--- config.mk ---
export PLATFORM = asap7
export DESIGN_NAME = seq_mult_32
export DESIGN_NICKNAME = d
export VERILOG_FILES = /design/src/rtl/mult_pkg.sv /design/src/rtl/mult_addsub.sv /design/src/rtl/seq_mult_32.sv
export SDC_FILE = /design/constraint.sdc
export NUM_CORES = 1
export LEC_CHECK = 0
export BUFFER_PORTS_ARGS = -buffer_cell BUFx2_ASAP7_75t_R
export CAP_MARGIN = 20
export CORE_AREA = 1 1 18.7 18.9
export CORNER = BC
export CTS_CLUSTER_SIZE = 10
export DETAILED_ROUTE_END_ITERATION = 12
export DIE_AREA = 0 0 19.7 19.9
export PLACE_DENSITY = 0.71
export REMOVE_ABC_BUFFERS = 1
export SKIP_LAST_GASP = 1
export SYNTH_ARGS = -nofsm -noshare
export SYNTH_HDL_FRONTEND = slang
export SYNTH_SLANG_ARGS = --single-unit
--- constraint.sdc ---
# times in ps, capacitances in fF
create_clock -name clk -period 755 [get_ports clk]
set_clock_uncertainty 15 [all_clocks]
set_input_delay 113.25 -clock clk [delete_from_list [all_inputs] [get_ports clk]]
set_output_delay 113.25 -clock clk [all_outputs]
set_load 3 [all_outputs]
--- src/rtl/mult_pkg.sv ---
// Shared definitions for the sequential shift-add multiplier.
// Holds the operand width, the iteration count and the FSM state encoding.
package mult_pkg;

  localparam int MULT_WIDTH = 32;
  localparam int MULT_ITERS = 32;

  typedef enum logic [1:0] {
    MS_IDLE = 2'd0,
    MS_RUN  = 2'd1,
    MS_DONE = 2'd2
  } mult_state_e;

endpackage

--- src/rtl/mult_addsub.sv ---
// 33-bit add-with-carry slice of the shift-add multiplier.
// Adds the multiplicand to the upper accumulator half when the current
// multiplier bit is set; the carry is kept as the extra top bit.
module mult_addsub #(
  parameter int WIDTH = 32
) (
  input  logic [WIDTH-1:0] hi,
  input  logic [WIDTH-1:0] mcand,
  input  logic             add_en,
  output logic [WIDTH:0]   sum
);

  // Either pass the upper half through or add the multiplicand, keeping carry
  always_comb begin
    sum = {1'b0, hi};
    if (add_en) begin
      sum = {1'b0, hi} + {1'b0, mcand};
    end
  end

endmodule

--- src/rtl/seq_mult_32.sv ---
// Sequential 32x32 shift-add multiplier with fixed 32-iteration latency.
// A start pulse in IDLE or DONE launches an operation; done strobes for one
// cycle when prod is loaded, and prod holds until the next completion.
// Optional feature macro: SIGNED_MUL_EN (signed multiply when sgn=1).
module seq_mult_32
  import mult_pkg::*;
#(
  parameter int WIDTH = MULT_WIDTH
) (
  input  logic               clk,
  input  logic               rst_n,
  input  logic               start,
  input  logic [WIDTH-1:0]   a,
  input  logic [WIDTH-1:0]   b,
  input  logic               sgn,
  output logic               busy,
  output logic               done,
  output logic [2*WIDTH-1:0] prod
);

  localparam int CW = $clog2(MULT_ITERS);

  mult_state_e          state;
  mult_state_e          state_next;
  logic [WIDTH-1:0]     mcand;
  logic [2*WIDTH-1:0]   acc;
  logic [CW-1:0]        cnt;
  logic                 accept;
  logic                 last_iter;
  logic [WIDTH:0]       sum;
  logic [2*WIDTH-1:0]   acc_step;
  logic [WIDTH-1:0]     op_a;
  logic [WIDTH-1:0]     op_b;
  logic [2*WIDTH-1:0]   result;

`ifdef SIGNED_MUL_EN
  logic                 neg;
  logic                 neg_next;
`else
  logic                 unused_sgn;
  assign unused_sgn = sgn;
`endif

  assign accept    = start && ((state == MS_IDLE) || (state == MS_DONE));
  assign last_iter = (cnt == CW'(MULT_ITERS - 1));
  assign busy      = (state == MS_RUN);
  assign done      = (state == MS_DONE);

  mult_addsub #(
    .WIDTH (WIDTH)
  ) u_addsub (
    .hi     (acc[2*WIDTH-1:WIDTH]),
    .mcand  (mcand),
    .add_en (acc[0]),
    .sum    (sum)
  );

  // One iteration: add-with-carry into the upper half, then shift right by one
  assign acc_step = {sum, acc[WIDTH-1:1]};

  // Operand conditioning: magnitudes and result sign for signed requests
  always_comb begin
    op_a = a;
    op_b = b;
`ifdef SIGNED_MUL_EN
    neg_next = 1'b0;
    if (sgn) begin
      if (a[WIDTH-1]) op_a = -a;
      if (b[WIDTH-1]) op_b = -b;
      neg_next = a[WIDTH-1] ^ b[WIDTH-1];
    end
`endif
  end

  // Final product after the last iteration, negated when the signs differed
  always_comb begin
    result = acc_step;
`ifdef SIGNED_MUL_EN
    if (neg) result = -acc_step;
`endif
  end

  // FSM state register
  always_ff @(posedge clk or negedge rst_n) begin
    if (!rst_n) begin
      state <= MS_IDLE;
    end else begin
      state <= state_next;
    end
  end

  // FSM next-state logic; DONE accepts a new start for back-to-back operation
  always_comb begin
    state_next = state;
    case (state)
      MS_IDLE: if (start) state_next = MS_RUN;
      MS_RUN:  if (last_iter) state_next = MS_DONE;
      MS_DONE: state_next = start ? MS_RUN : MS_IDLE;
      default: state_next = MS_IDLE;
    endcase
  end

  // Datapath: operand capture, iteration, counter and product register
  always_ff @(posedge clk or negedge rst_n) begin
    if (!rst_n) begin
      mcand <= '0;
      acc   <= '0;
      cnt   <= '0;
      prod  <= '0;
`ifdef SIGNED_MUL_EN
      neg   <= 1'b0;
`endif
    end else if (accept) begin
      mcand <= op_a;
      acc   <= {{WIDTH{1'b0}}, op_b};
      cnt   <= '0;
`ifdef SIGNED_MUL_EN
      neg   <= neg_next;
`endif
    end else if (state == MS_RUN) begin
      acc <= acc_step;
      cnt <= cnt + 1'b1;
      if (last_iter) begin
        prod <= result;
      end
    end
  end

endmodule

-- After elaboration in Yosys (flattened, before gate mapping)
Cells that the tools add are included.
W data, S select, Z words.
- register bits after elaboration: 167
- input bits: 68
- output and inout port bits: 66
- word-level logic and storage cells: 28
- add/subtract/negate cells: 2
- equal/unequal tests: 5
- multiplexer cells: 9
- bitwise gates (word level): 1
- reductions and logical operators: 6
- operator list (kind ; number):
    $mux W64 ; 2
    $add A32 B32 Y33 ; 1
    $mux W33 ; 1
    $mux W5 ; 2
    $pmux W2 S3 ; 1
    $add A5 B1 Y5 const B ; 1
    $eq A5 B5 Y1 const B ; 1
    $mux W2 ; 2
    $reduce_and A3 Y1 ; 1
    $eq A2 B1 Y1 const B ; 1
    $eq A2 B2 Y1 const B ; 1
    $logic_not A2 Y1 ; 1
    $ne A2 B1 Y1 const B ; 1
    $ne A2 B2 Y1 const B ; 1
    $reduce_and A2 Y1 ; 1
    $reduce_bool A2 Y1 ; 1
    $logic_and A1 B1 Y1 ; 1
    $logic_or A1 B1 Y1 ; 1
    $mux W1 ; 1
    $not A1 Y1 ; 1

-- Logic depth before layout (Yosys ltp)
Gate-level depths: netlist of run 1.
- word-level depth: 5
- gate-level depth with buffers: 11
- gate-level depth less buffers: 11

-- Modules after synthesis
From an unflattened synthesis of run 1, not the netlist that was laid out.
- cell total of the unflattened synthesis: 1221
- area, all modules: 163.704 um^2
- by module, submodules not included (module ; times used ; cells each ; area an instance (um^2)):
    seq_mult_32 ; 1 ; 775 ; 116.363
    mult_addsub ; 1 ; 446 ; 47.341

-- Least setup slack after synthesis of run 1
No wires, ideal clock.
- path type: register to register
- start: reg acc[33]
- end: reg acc[59]
- library setup time: 4.9 ps
- data arrival time: 286.9 ps
- slack: 448.1 ps
- stages on the path, launching flop included: 12
- buffers on the path: 0
- cells stage by stage: DFFASRHQNx1 > INVx1 > FAx1 > MAJx2 > OAI21x1 > AO211x2 > AOI211x1 > OA31x2 > OA211x2 > XNOR2x1 > OR3x1 > AO31x2
- cells in the longest elaborated chain, start to end: 4
- ends and longest elaborated chain (element ; RTL line ; text):
    start, declared ; seq_mult_32.sv:26 ; logic [2*WIDTH-1:0] acc;
    start signal, assigned ; seq_mult_32.sv:115 ; acc <= {{WIDTH{1'b0}}, op_b};
    start signal, assigned ; seq_mult_32.sv:121 ; acc <= acc_step;
    $add A32 B32 Y33 ; mult_addsub.sv:17 ; sum = {1'b0, hi} + {1'b0, mcand};
    $mux W33 ; mult_addsub.sv:16 ; if (add_en) begin
    $mux W64 ; seq_mult_32.sv:120 ; end else if (state == MS_RUN) begin
    $mux W64 ; seq_mult_32.sv:113 ; end else if (accept) begin
Every way passes these cells. The select of a mux whose other input is x is not followed.
A chain may end at the register's enable or synchronous reset.

-- Worst setup path after layout of run 1
- start: reg state[0]
- end: out busy
- cells in the longest elaborated chain, start to end: 1
- ends and longest elaborated chain (element ; RTL line ; text):
    start, declared ; seq_mult_32.sv:23 ; mult_state_e state;
    start signal, assigned ; seq_mult_32.sv:88 ; state <= state_next;
    $eq A2 B1 Y1 ; seq_mult_32.sv:46 ; assign busy = (state == MS_RUN);
    end, declared ; seq_mult_32.sv:16 ; output logic busy,
Every way passes these cells.

==> impl_table.tex, run 1 <==
\begin{tabular}{lr}
\hline
Metric & Value \\
\hline
\multicolumn{2}{l}{\textbf{Status}} \\
\quad Run status & complete, no violations \\
\multicolumn{2}{l}{\textbf{Placement}} \\
\quad Quantity of I/O buffers inserted on ports & 132 \\
\quad DP Wirelength & 2.14 mm \\
\quad Pre-CTS setup slack & 281 ps \\
\quad Global placement routability congestion & 0.569 \\
\multicolumn{2}{l}{\textbf{Yosys}} \\
\quad Fraction of registers with async set/reset & 100\% \\
\quad Fraction of post-synthesis cell area in the top cell type by area & 41.3\% \\
\quad Top\_reg\_cell synth & DFFASRHQNx1\_ASAP7\_75t\_R \\
\quad Ys Warns & 1 \\
\quad Library cell with the largest summed area after synthesis & DFFASRHQNx1\_ASAP7\_75t\_R \\
\quad Number of storage elements in the synthesis netlist & 167 \\
\quad Commonest cells in the synthesized netlist & DFFASRHQNx1\_ASAP7\_75t\_R, INVx1\_ASAP7\_75t\_R, AO21x1\_ASAP7\_75t\_R, OA21x2\_ASAP7\_75t\_R \\
\quad Count of unique library cells instantiated by Yosys & 47 \\
\quad Dominant cells by area after synthesis & DFFASRHQNx1\_ASAP7\_75t\_R, AO21x1\_ASAP7\_75t\_R, OA21x2\_ASAP7\_75t\_R \\
\quad Per-instance average area after synthesis & 0.142 µm² \\
\quad Mapped cell area & 153 µm² \\
\quad Part of the Yosys area used for sequential elements & 41.3\% \\
\quad Most frequently used cell type in the post-synthesis netlist & DFFASRHQNx1\_ASAP7\_75t\_R \\
\quad Number of instances in the synthesized netlist & 1077 \\
\multicolumn{2}{l}{\textbf{Setup path}} \\
\quad Data required time of the critical path & 627 ps \\
\quad Most frequent CP cell & BUFx3\_ASAP7\_75t\_R \\
\quad Worst Path Arrival & 389 ps \\
\quad Worst R2R Setup Slack & 269 ps \\
\quad Worst flop-to-flop path endpoint & prod[48] \\
\quad Critical path type & reg -> out \\
\quad Worst r2r path cells & 8 \\
\quad Maximum fanout count along the critical path & 37 \\
\quad Worst reg2reg path startpoint & state[1] \\
\quad Critical Path Start Type & flop \\
\quad Launch point of the worst path & state[0] \\
\quad Kind of capture point of the worst setup path & output pin \\
\quad Slowest stage delay, CP & 69 ps \\
\quad Cells along the critical path & BUFx3 > INVx1 > NAND2x1 > BUFx3 > INVx2 > BUFx2 \\
\quad Combined buffer and inverter count along the critical path & 5 \\
\quad Crit path max-delay cell type & INVx1\_ASAP7\_75t\_R \\
\quad Top delay family on crit path & buffers and inverters \\
\multicolumn{2}{l}{\textbf{STA}} \\
\quad Final-report hold violation count & 0 \\
\quad Slew margin rel. & 32.2\% \\
\quad Number of setup violations in the final report & 0 \\
\quad Setup TNS & 0 ps \\
\quad Pins over their slew limit & 0 \\
\quad Final cycle utilization of the critical path & 68.5\% \\
\quad Transition at the pin with the smallest max-transition slack & 217 ps \\
\quad Unrepaired setup endpoints after global routing & false \\
\quad Smallest setup slack after layout & 238 ps \\
\quad Post-route minimum period & 517 ps \\
\quad Peak Freq & 1930 MHz \\
\multicolumn{2}{l}{\textbf{Route}} \\
\quad Overall via count from detail\_route & 10500 \\
\quad \# DRC & 0 \\
\quad Via-to-Cell Ratio & 7.19 \\
\quad Starting DRC count in detailed routing & 326 \\
\quad DRT antenna net count & 0 \\
\quad Iteration count of the initial detailed-routing pass & 6 \\
\quad WL M3 & 1.54 mm \\
\quad Wire length on M2 & 1.15 mm \\
\quad Total length of routed M4 wires & 295 µm \\
\quad Average wire length per cell after detail routing & 2.11 µm \\
\quad Final wirelength & 3.10 mm \\
\multicolumn{2}{l}{\textbf{Floorplan}} \\
\quad Horizontal die dimension & 19.7 µm \\
\quad Core Box Area & 315 µm² \\
\quad Top Ports & 134 \\
\quad Vertical die dimension & 19.9 µm \\
\quad Initial Util & 48.7\% \\
\quad Std-Cell Rows & 66 \\
\quad Total die area & 392 µm² \\
\multicolumn{2}{l}{\textbf{Pwr}} \\
\quad Internal Power & 1540 µW \\
\quad Power consumption & 2590 µW \\
\quad Clock network power share & 12.1\% \\
\quad Worst IR Drop VDD & 4010 µV \\
\quad Seq pwr share & 28.9\% \\
\quad Pleak & 0.0898 µW \\
\quad Proportion of total power due to net switching & 40.7\% \\
\quad Combinational cell fraction of total power & 59.0\% \\
\quad Net switching component of the power & 1050 µW \\
\quad Total power divided by cell area & 14800 nW/µm² \\
\multicolumn{2}{l}{\textbf{CTS}} \\
\quad Clock Tree Root & BUFx4\_ASAP7\_75t\_R \\
\quad Setup repair bufs after CTS & 0 \\
\quad Gates resized, CTS repair & 0 \\
\quad Maximum count of clock buffers along a single path & 2 \\
\quad Clock insertion delay at the later pin of the skew report & 65 ps \\
\quad Hold-fix buffer count after cts & 0 \\
\quad Clock tree from TritonCTS & done \\
\quad Clock net sink count & 167 \\
\quad Number of CTS-inserted buffers & 17 \\
\quad Number of H-tree levels & 4 \\
\quad CTS clk-pin slew, worst paths & 13 ps \\
\multicolumn{2}{l}{\textbf{Global route}} \\
\quad All-Layer GR Usage & 9.78\% \\
\quad Pin count of the biggest net entering global routing & 116 \\
\quad Total overflow reported by the global router & 0 \\
\quad Global-route wire length before repair & 4.90 mm \\
\quad Vias in the first global route & 9765 \\
\multicolumn{2}{l}{\textbf{Hold path}} \\
\quad Class of the most critical hold timing path & reg -> reg \\
\quad Start point of the worst hold path & prod[63] \\
\quad Number of cells traversed by the worst hold path & 1 \\
\quad Worst Hold Endpoint & prod[63] \\
\multicolumn{2}{l}{\textbf{Cells and area}} \\
\quad Antenna diode instance count & 0 \\
\quad Fraction of final layout cells with drive strength greater than 1 & 36.6\% \\
\quad Area Overhead vs Synth & 13.9\% \\
\quad \# nets final & 1390 \\
\multicolumn{2}{l}{\textbf{Run}} \\
\quad Max cap viols & 0 \\
\hline
\end{tabular}
[flip-flops by register name, summed over array words and instances (netlist names)]
signal / count
prod: 64
state: 2
mcand: 32
cnt: 5
acc: 64
[area by class of cell]
class / count / area (µm²)
fillers: 1679 / 140
clock buffers: 21 / 4.18
inverters: 143 / 6.28
multi-input cells: 686 / 77.0
repair buffers: 139 / 10.3
well taps: 132 / 3.85
clock inverters: 11 / 2.46
flip-flops and latches: 167 / 63.3
tie cells: 167 / 7.30
[layout by cell type (no fill, tap or decap), drive strengths merged, types with 7 or more instances in the layout]
| master | instances |
|---|---|
| DFFASRHQN | 167 |
| TIEHI | 167 |
| BUF | 160 |
| INV | 148 |
| AO21 | 99 |
| OA21 | 69 |
| AND2 | 57 |
| OR2 | 57 |
| NAND2 | 55 |
| XNOR2 | 43 |
| AO32 | 37 |
| XOR2 | 37 |
| AND3 | 28 |
| OR3 | 27 |
| OAI22 | 24 |
| NOR2 | 23 |
| MAJ | 20 |
| AND4 | 19 |
| OAI21 | 15 |
| AOI21 | 15 |
| OA211 | 11 |
| AO31 | 11 |
| AO221 | 7 |
[worst reg2reg max path, stage by stage, from the launching register on]
cell,delay [ps]
DFFASRHQNx1_ASAP7_75t_R,110
INVx1_ASAP7_75t_R,44
OR3x1_ASAP7_75t_R,17
BUFx3_ASAP7_75t_R,40
INVx2_ASAP7_75t_R,103
BUFx3_ASAP7_75t_R,66
OA211x2_ASAP7_75t_R,50
AO21x1_ASAP7_75t_R,18
NAND2x1_ASAP7_75t_R,10
[per-stage QoR]
stage / area [µm²] / hold WS (ps) / utilization [%] / cells
after floorplan: 154 / 21.9 / - / 1163
after global placement: 168 / 23.1 / 53.4 / 1434
after detailed placement: 168 / 23.9 / 53.4 / 1434
after CTS: 175 / 24.1 / 55.5 / 1466
after global routing: 175 / 24.5 / 55.5 / 1466
final: 175 / 23.6 / 55.5 / 1466
[power by group through the flow]
stage	Sequential [µW]	Clock, µW	Combinational [µW]
finish	748	313	1530
detailed placement	755	0	1530
CTS	749	316	1530
global route	761	326	1590
floorplan	737	0	1330
global placement	753	0	1520
[logic make-up (layout without fill, tap and decap cells)]
logic type	after synthesis	count (layout)	synth area share, %
simple gates	277	277	16.5
flops	167	167	41.3
fa+ha+maj	21	21	1.84
buf+inv	223	314	8.48
xor+xnor	80	80	8.46
other cells	1	167	0.0285
compound gates	308	308	23.4
[routing by layer]
metal | global-route usage, % | part of all wire [%] | vias up
M7 | 0 | 0 | -
M6 | 0 | 0 | 0
M5 | 2.70 | 3.9 | 2
M4 | 2.20 | 9.5 | 114
M3 | 19.8 | 50 | 619
M2 | 23.0 | 37 | 5890
M1 | - | - | 3918
[how the worst max path moves through the flow]
stage | end | cells after the start | slack, ps
2_1_floorplan | prod[48] | 6 | 179
4_1_cts | busy | 6 | 248
5_1_grt | busy | 6 | 223
3_3_place_gp | prod[48] | 8 | 289
3_5_place_dp | prod[48] | 8 | 281
6_report | busy | 6 | 238
Power figures use the tool's default switching activity.
==> run 2: changes to the inputs <==
PLACE_DENSITY = 0.73   (was 0.71)
clock period = 475 ps   (was 755 ps; I/O delays follow)
==> impl_table.tex, run 2 (same netlist as run 1, synthesis figures left out) <==
\begin{tabular}{lr}
\hline
Metric & Value \\
\hline
\multicolumn{2}{l}{\textbf{Floorplan}} \\
\quad Total die area & 392 µm² \\
\quad Top Ports & 134 \\
\quad Vertical die dimension & 19.9 µm \\
\quad Core Box Area & 315 µm² \\
\quad Horizontal die dimension & 19.7 µm \\
\quad Std-Cell Rows & 66 \\
\quad Initial Util & 48.7\% \\
\multicolumn{2}{l}{\textbf{Pwr}} \\
\quad Clock network power share & 11.4\% \\
\quad Worst IR Drop VDD & 6130 µV \\
\quad Proportion of total power due to net switching & 40.8\% \\
\quad Total power divided by cell area & 23400 nW/µm² \\
\quad Combinational cell fraction of total power & 59.8\% \\
\quad Net switching component of the power & 1670 µW \\
\quad Pleak & 0.0910 µW \\
\quad Power consumption & 4090 µW \\
\quad Internal Power & 2420 µW \\
\quad Seq pwr share & 28.7\% \\
\multicolumn{2}{l}{\textbf{CTS}} \\
\quad Number of CTS-inserted buffers & 17 \\
\quad Maximum count of clock buffers along a single path & 2 \\
\quad Clock tree from TritonCTS & done \\
\quad Number of H-tree levels & 4 \\
\quad CTS clk-pin slew, worst paths & 14 ps \\
\quad Clock net sink count & 167 \\
\quad Clock insertion delay at the later pin of the skew report & 66 ps \\
\quad Clock Tree Root & BUFx4\_ASAP7\_75t\_R \\
\multicolumn{2}{l}{\textbf{Setup path}} \\
\quad Data required time of the critical path & 389 ps \\
\quad Cells along the critical path & INVx1 > BUFx3 > NAND2x1 > INVx2 > BUFx2 \\
\quad Combined buffer and inverter count along the critical path & 4 \\
\quad Top delay family on crit path & buffers and inverters \\
\quad Critical path type & reg -> out \\
\quad Critical Path Start Type & flop \\
\quad Worst Path Arrival & 257 ps \\
\quad Slowest stage delay, CP & 64 ps \\
\quad Maximum fanout count along the critical path & 37 \\
\quad Kind of capture point of the worst setup path & output pin \\
\quad Crit path max-delay cell type & DFFASRHQNx1\_ASAP7\_75t\_R \\
\multicolumn{2}{l}{\textbf{Global route}} \\
\quad Global-route wire length before repair & 4.93 mm \\
\quad Total overflow reported by the global router & 0 \\
\quad Pin count of the biggest net entering global routing & 67 \\
\quad Vias in the first global route & 9757 \\
\quad All-Layer GR Usage & 9.81\% \\
\multicolumn{2}{l}{\textbf{Route}} \\
\quad Average wire length per cell after detail routing & 2.11 µm \\
\quad \# DRC & 0 \\
\quad DRT antenna net count & 0 \\
\quad Starting DRC count in detailed routing & 299 \\
\quad Overall via count from detail\_route & 10700 \\
\quad Via-to-Cell Ratio & 7.21 \\
\quad Final wirelength & 3.14 mm \\
\quad Iteration count of the initial detailed-routing pass & 4 \\
\multicolumn{2}{l}{\textbf{STA}} \\
\quad Transition at the pin with the smallest max-transition slack & 196 ps \\
\quad Slew margin rel. & 38.7\% \\
\quad Unrepaired setup endpoints after global routing & false \\
\quad Smallest setup slack after layout & 132 ps \\
\quad Pins over their slew limit & 0 \\
\quad Peak Freq & 2920 MHz \\
\quad Setup TNS & 0 ps \\
\quad Post-route minimum period & 343 ps \\
\quad Final cycle utilization of the critical path & 72.2\% \\
\quad Number of setup violations in the final report & 0 \\
\quad Final-report hold violation count & 0 \\
\multicolumn{2}{l}{\textbf{Placement}} \\
\quad Global placement routability congestion & 0.575 \\
\quad Quantity of I/O buffers inserted on ports & 132 \\
\quad DP Wirelength & 2.19 mm \\
\quad Pre-CTS setup slack & 141 ps \\
\multicolumn{2}{l}{\textbf{Cells and area}} \\
\quad Most used cells in the layout excluding fill and tap cells & DFFASRHQNx1\_ASAP7\_75t\_R, TIEHIx1\_ASAP7\_75t\_R, INVx1\_ASAP7\_75t\_R, BUFx2\_ASAP7\_75t\_R, AO21x1\_ASAP7\_75t\_R \\
\quad Fraction of final layout cells with drive strength greater than 1 & 37.4\% \\
\quad \# nets final & 1408 \\
\quad Antenna diode instance count & 0 \\
\quad Top Registers & acc x64, prod x64, mcand x32 \\
\quad Area Overhead vs Synth & 14.3\% \\
\multicolumn{2}{l}{\textbf{Run}} \\
\quad Max cap viols & 0 \\
\multicolumn{2}{l}{\textbf{Status}} \\
\quad Run status & complete, no violations \\
\multicolumn{2}{l}{\textbf{Hold path}} \\
\quad Class of the most critical hold timing path & in -> reg \\
\hline
\end{tabular}
==> run 2: power by group through the flow <==
stage                     Sequential [µW]  Combinational [µW]  Clock (µW)
final                                1180                2450         469
after global routing                 1190                2550         490
after CTS                            1180                2450         474
after detailed placement             1190                2440           0
after global placement               1180                2420           0
after floorplan                      1170                2110           0
==> run 2: cell type report <==
class	count	area, µm²
fill	1684	139
multi-input combinational	686	77.0
sequential	167	63.3
timing repair buffer	157	12.1
tie	167	7.30
inverter	143	6.28
clock buffer	20	3.91
tap	132	3.85
clock inverter	11	1.49
==> run 2: timing repair <==
item | CTS | global route
setup buffers | 0 | 0
resized for setup | 0 | 0
hold endpoints to repair | 1 | 8
hold buffers | 1 | 8
==> run 2: path summary, 6_finish.rpt <==
kind,start,cells after the start,slack [ps],end
max in group asynchronous,rst_n,4,319,acc[41]
worst min register to register,prod[63],1,24,prod[63]
min in group asynchronous,rst_n,2,11,prod[6]
worst max register to register,acc[33],11,135,prod[59]
worst max-delay path,state[0],5,132,busy
worst min-delay path,a[8],2,4,mcand[8]
==> run 2: metrics by stage <==
stage	cells	util [%]	instance area [µm²]	hold slack, ps
after floorplan	1163	-	154	21.9
after global placement	1442	53.7	169	23.2
after detailed placement	1443	53.8	169	24.0
after CTS	1475	55.5	175	0.569
after global routing	1483	55.7	175	0.135
final	1483	55.7	175	3.93
==> run 2: layer usage <==
layer  global-route usage (%)  wire length [µm]  vias up  share of wire (%)
M7                          0                 0        -                  0
M6                          0                 0        0                  0
M5                       2.70               114        0                3.6
M4                       2.19               281      110                9.0
M3                       19.9              1580      588                 50
M2                       23.1              1160     6040                 37
M1                          -                 -     3954                  -
==> run 2: worst reg2reg max path, stage by stage, from the launching register on <==
cell                     delay, ps
DFFASRHQNx1_ASAP7_75t_R         53
INVx1_ASAP7_75t_R               17
FAx1_ASAP7_75t_R                24
MAJx2_ASAP7_75t_R               26
OAI21x1_ASAP7_75t_R             15
AO211x2_ASAP7_75t_R             33
AOI211x1_ASAP7_75t_R            31
OA31x2_ASAP7_75t_R              28
OA211x2_ASAP7_75t_R             27
XNOR2x1_ASAP7_75t_R             19
OR3x1_ASAP7_75t_R               28
AO31x2_ASAP7_75t_R              17
==> run 3: changes to the inputs <==
PLACE_DENSITY = 0.71   (was 0.73)
clock period = 320 ps   (was 475 ps; I/O delays follow)
==> impl_table.tex, run 3 (same netlist as run 1, synthesis figures left out) <==
\begin{tabular}{lr}
\hline
Metric & Value \\
\hline
\multicolumn{2}{l}{\textbf{CTS}} \\
\quad Clock net sink count & 167 \\
\quad Number of CTS-inserted buffers & 17 \\
\quad Clock insertion delay at the later pin of the skew report & 66 ps \\
\quad CTS clk-pin slew, worst paths & 14 ps \\
\quad Number of H-tree levels & 4 \\
\quad Clock Tree Root & BUFx4\_ASAP7\_75t\_R \\
\quad Clock tree from TritonCTS & done \\
\quad Maximum count of clock buffers along a single path & 2 \\
\multicolumn{2}{l}{\textbf{Floorplan}} \\
\quad Initial Util & 48.7\% \\
\quad Top Ports & 134 \\
\quad Std-Cell Rows & 66 \\
\quad Vertical die dimension & 19.9 µm \\
\quad Horizontal die dimension & 19.7 µm \\
\quad Core Box Area & 315 µm² \\
\quad Total die area & 392 µm² \\
\multicolumn{2}{l}{\textbf{STA}} \\
\quad Transition at the pin with the smallest max-transition slack & 129 ps \\
\quad Final cycle utilization of the critical path & 96.5\% \\
\quad Slew margin rel. & 59.8\% \\
\quad Peak Freq & 3240 MHz \\
\quad Post-route minimum period & 309 ps \\
\quad Pins over their slew limit & 0 \\
\quad Number of setup violations in the final report & 0 \\
\quad Setup TNS & 0 ps \\
\quad Final-report hold violation count & 0 \\
\quad Unrepaired setup endpoints after global routing & false \\
\multicolumn{2}{l}{\textbf{Route}} \\
\quad Via-to-Cell Ratio & 7.03 \\
\quad Iteration count of the initial detailed-routing pass & 4 \\
\quad Average wire length per cell after detail routing & 2.00 µm \\
\quad Starting DRC count in detailed routing & 319 \\
\quad DRT antenna net count & 0 \\
\quad Overall via count from detail\_route & 11400 \\
\quad Final wirelength & 3.23 mm \\
\quad \# DRC & 0 \\
\multicolumn{2}{l}{\textbf{Setup path}} \\
\quad Crit path max-delay cell type & DFFASRHQNx1\_ASAP7\_75t\_R \\
\quad Maximum fanout count along the critical path & 3 \\
\quad Critical path type & reg -> reg \\
\quad Top delay family on crit path & compound AO/OA/AOI/OAI gates \\
\quad Data required time of the critical path & 365 ps \\
\quad Kind of capture point of the worst setup path & flop \\
\quad Combined buffer and inverter count along the critical path & 1 \\
\quad Cells along the critical path & INVx2 > FAx1 > MAJx2 > OAI21x1 > AO211x2 > AOI211x1 > OA31x2 > OA211x2 > XNOR2x1 > OR3x1 > AO31x2 \\
\quad Critical Path Start Type & flop \\
\quad Worst Path Arrival & 353 ps \\
\quad Slowest stage delay, CP & 48 ps \\
\quad Worst R2R Setup Slack & 11 ps \\
\multicolumn{2}{l}{\textbf{Global route}} \\
\quad Vias in the first global route & 10600 \\
\quad Pin count of the biggest net entering global routing & 67 \\
\quad Total overflow reported by the global router & 0 \\
\quad All-Layer GR Usage & 10.2\% \\
\quad Global-route wire length before repair & 5.15 mm \\
\multicolumn{2}{l}{\textbf{Cells and area}} \\
\quad Fraction of final layout cells with drive strength greater than 1 & 43.2\% \\
\quad Most used cells in the layout excluding fill and tap cells & BUFx2\_ASAP7\_75t\_R, DFFASRHQNx1\_ASAP7\_75t\_R, TIEHIx1\_ASAP7\_75t\_R \\
\quad Fill cells & 1600 \\
\quad FF/Latch Area & 63.3 µm² \\
\quad Top Registers & acc x64, prod x64, mcand x32 \\
\quad Antenna diode instance count & 0 \\
\quad Area Overhead vs Synth & 21.1\% \\
\quad Post-route design area & 186 µm² \\
\quad \# nets final & 1543 \\
\quad Leading cell type in the layout, fill and taps excluded & BUFx2\_ASAP7\_75t\_R \\
\quad Area used by multi-input combinational logic & 77.1 µm² \\
\multicolumn{2}{l}{\textbf{Pwr}} \\
\quad Total power divided by cell area & 33700 nW/µm² \\
\quad Pleak & 0.0983 µW \\
\quad Worst IR Drop VDD & 9940 µV \\
\quad Power consumption & 6250 µW \\
\multicolumn{2}{l}{\textbf{Run}} \\
\quad Max cap viols & 0 \\
\multicolumn{2}{l}{\textbf{Hold path}} \\
\quad Class of the most critical hold timing path & in -> async \\
\multicolumn{2}{l}{\textbf{Status}} \\
\quad Run status & complete, no violations \\
\multicolumn{2}{l}{\textbf{Placement}} \\
\quad Quantity of I/O buffers inserted on ports & 132 \\
\quad Global placement routability congestion & 0.577 \\
\quad Cell Area, Placed & 172 µm² \\
\quad DP Wirelength & 2.24 mm \\
\hline
\end{tabular}
[run 3: power by group]
part	switching (µW)	internal [µW]
Sequential	320	1320
Clock	325	386
Combinational	1870	2020
Total	2520	3730
[run 3: final cells by class]
| cell class | instances | area share (%) |
|---|---|---|
| Tap cell | 132 | 2.07 |
| Multi-Input combinational cell | 686 | 41.5 |
| Tie cell | 167 | 3.93 |
| Clock buffer | 21 | 2.23 |
| Timing Repair Buffer | 292 | 12.0 |
| Inverter | 143 | 3.39 |
| Clock inverter | 10 | 0.762 |
| Sequential cell | 167 | 34.1 |
[run 3: per-stage QoR]
stage               std cells  worst slack [ps]  util [%]  hold slack (ps)
global placement         1473              11.8      54.6             23.3
detailed placement       1473              9.97      54.6             23.4
finish                   1618              11.3      59.0             2.42
floorplan                1163              -256         -             16.1
CTS                      1604              3.78      58.7            0.113
global route             1618              1.05      59.0            0.108
[run 3: layer usage]
metal	wire length (µm)	up-vias	part of all wire [%]	track usage [%]
M1	-	4224	-	-
M2	1150	6308	36	23.0
M3	1660	719	51	21.7
M4	315	114	9.7	2.34
M5	102	3	3.2	2.58
M6	0	2	0	0
M7	0	-	0	0
[run 3: final timing paths]
path / depth (start not counted) / from / to
min reg2reg: 1 / prod[63] / prod[63]
max in group asynchronous: 4 / rst_n / mcand[7]
min in group clk: 4 / a[21] / mcand[21]
max: 11 / mcand[1] / acc[59]
max reg2reg: 11 / mcand[1] / acc[59]
min: 4 / rst_n / acc[54]
[run 3: what timing repair did]
| action | CTS | global route |
|---|---|---|
| hold endpoints to repair | 89 | 13 |
| hold buffers | 100 | 13 |
| setup buffers | 0 | 1 |
| gates resized for setup | 0 | 2 |
| setup endpoints to repair | 0 | 5 |
[run 3: worst reg2reg max path, stage by stage (launching register included)]
cell	delay, ps
DFFASRHQNx1_ASAP7_75t_R	48
INVx2_ASAP7_75t_R	13
FAx1_ASAP7_75t_R	21
MAJx2_ASAP7_75t_R	25
OAI21x1_ASAP7_75t_R	12
AO211x2_ASAP7_75t_R	28
AOI211x1_ASAP7_75t_R	27
OA31x2_ASAP7_75t_R	26
OA211x2_ASAP7_75t_R	26
XNOR2x1_ASAP7_75t_R	19
OR3x1_ASAP7_75t_R	28
AO31x2_ASAP7_75t_R	17
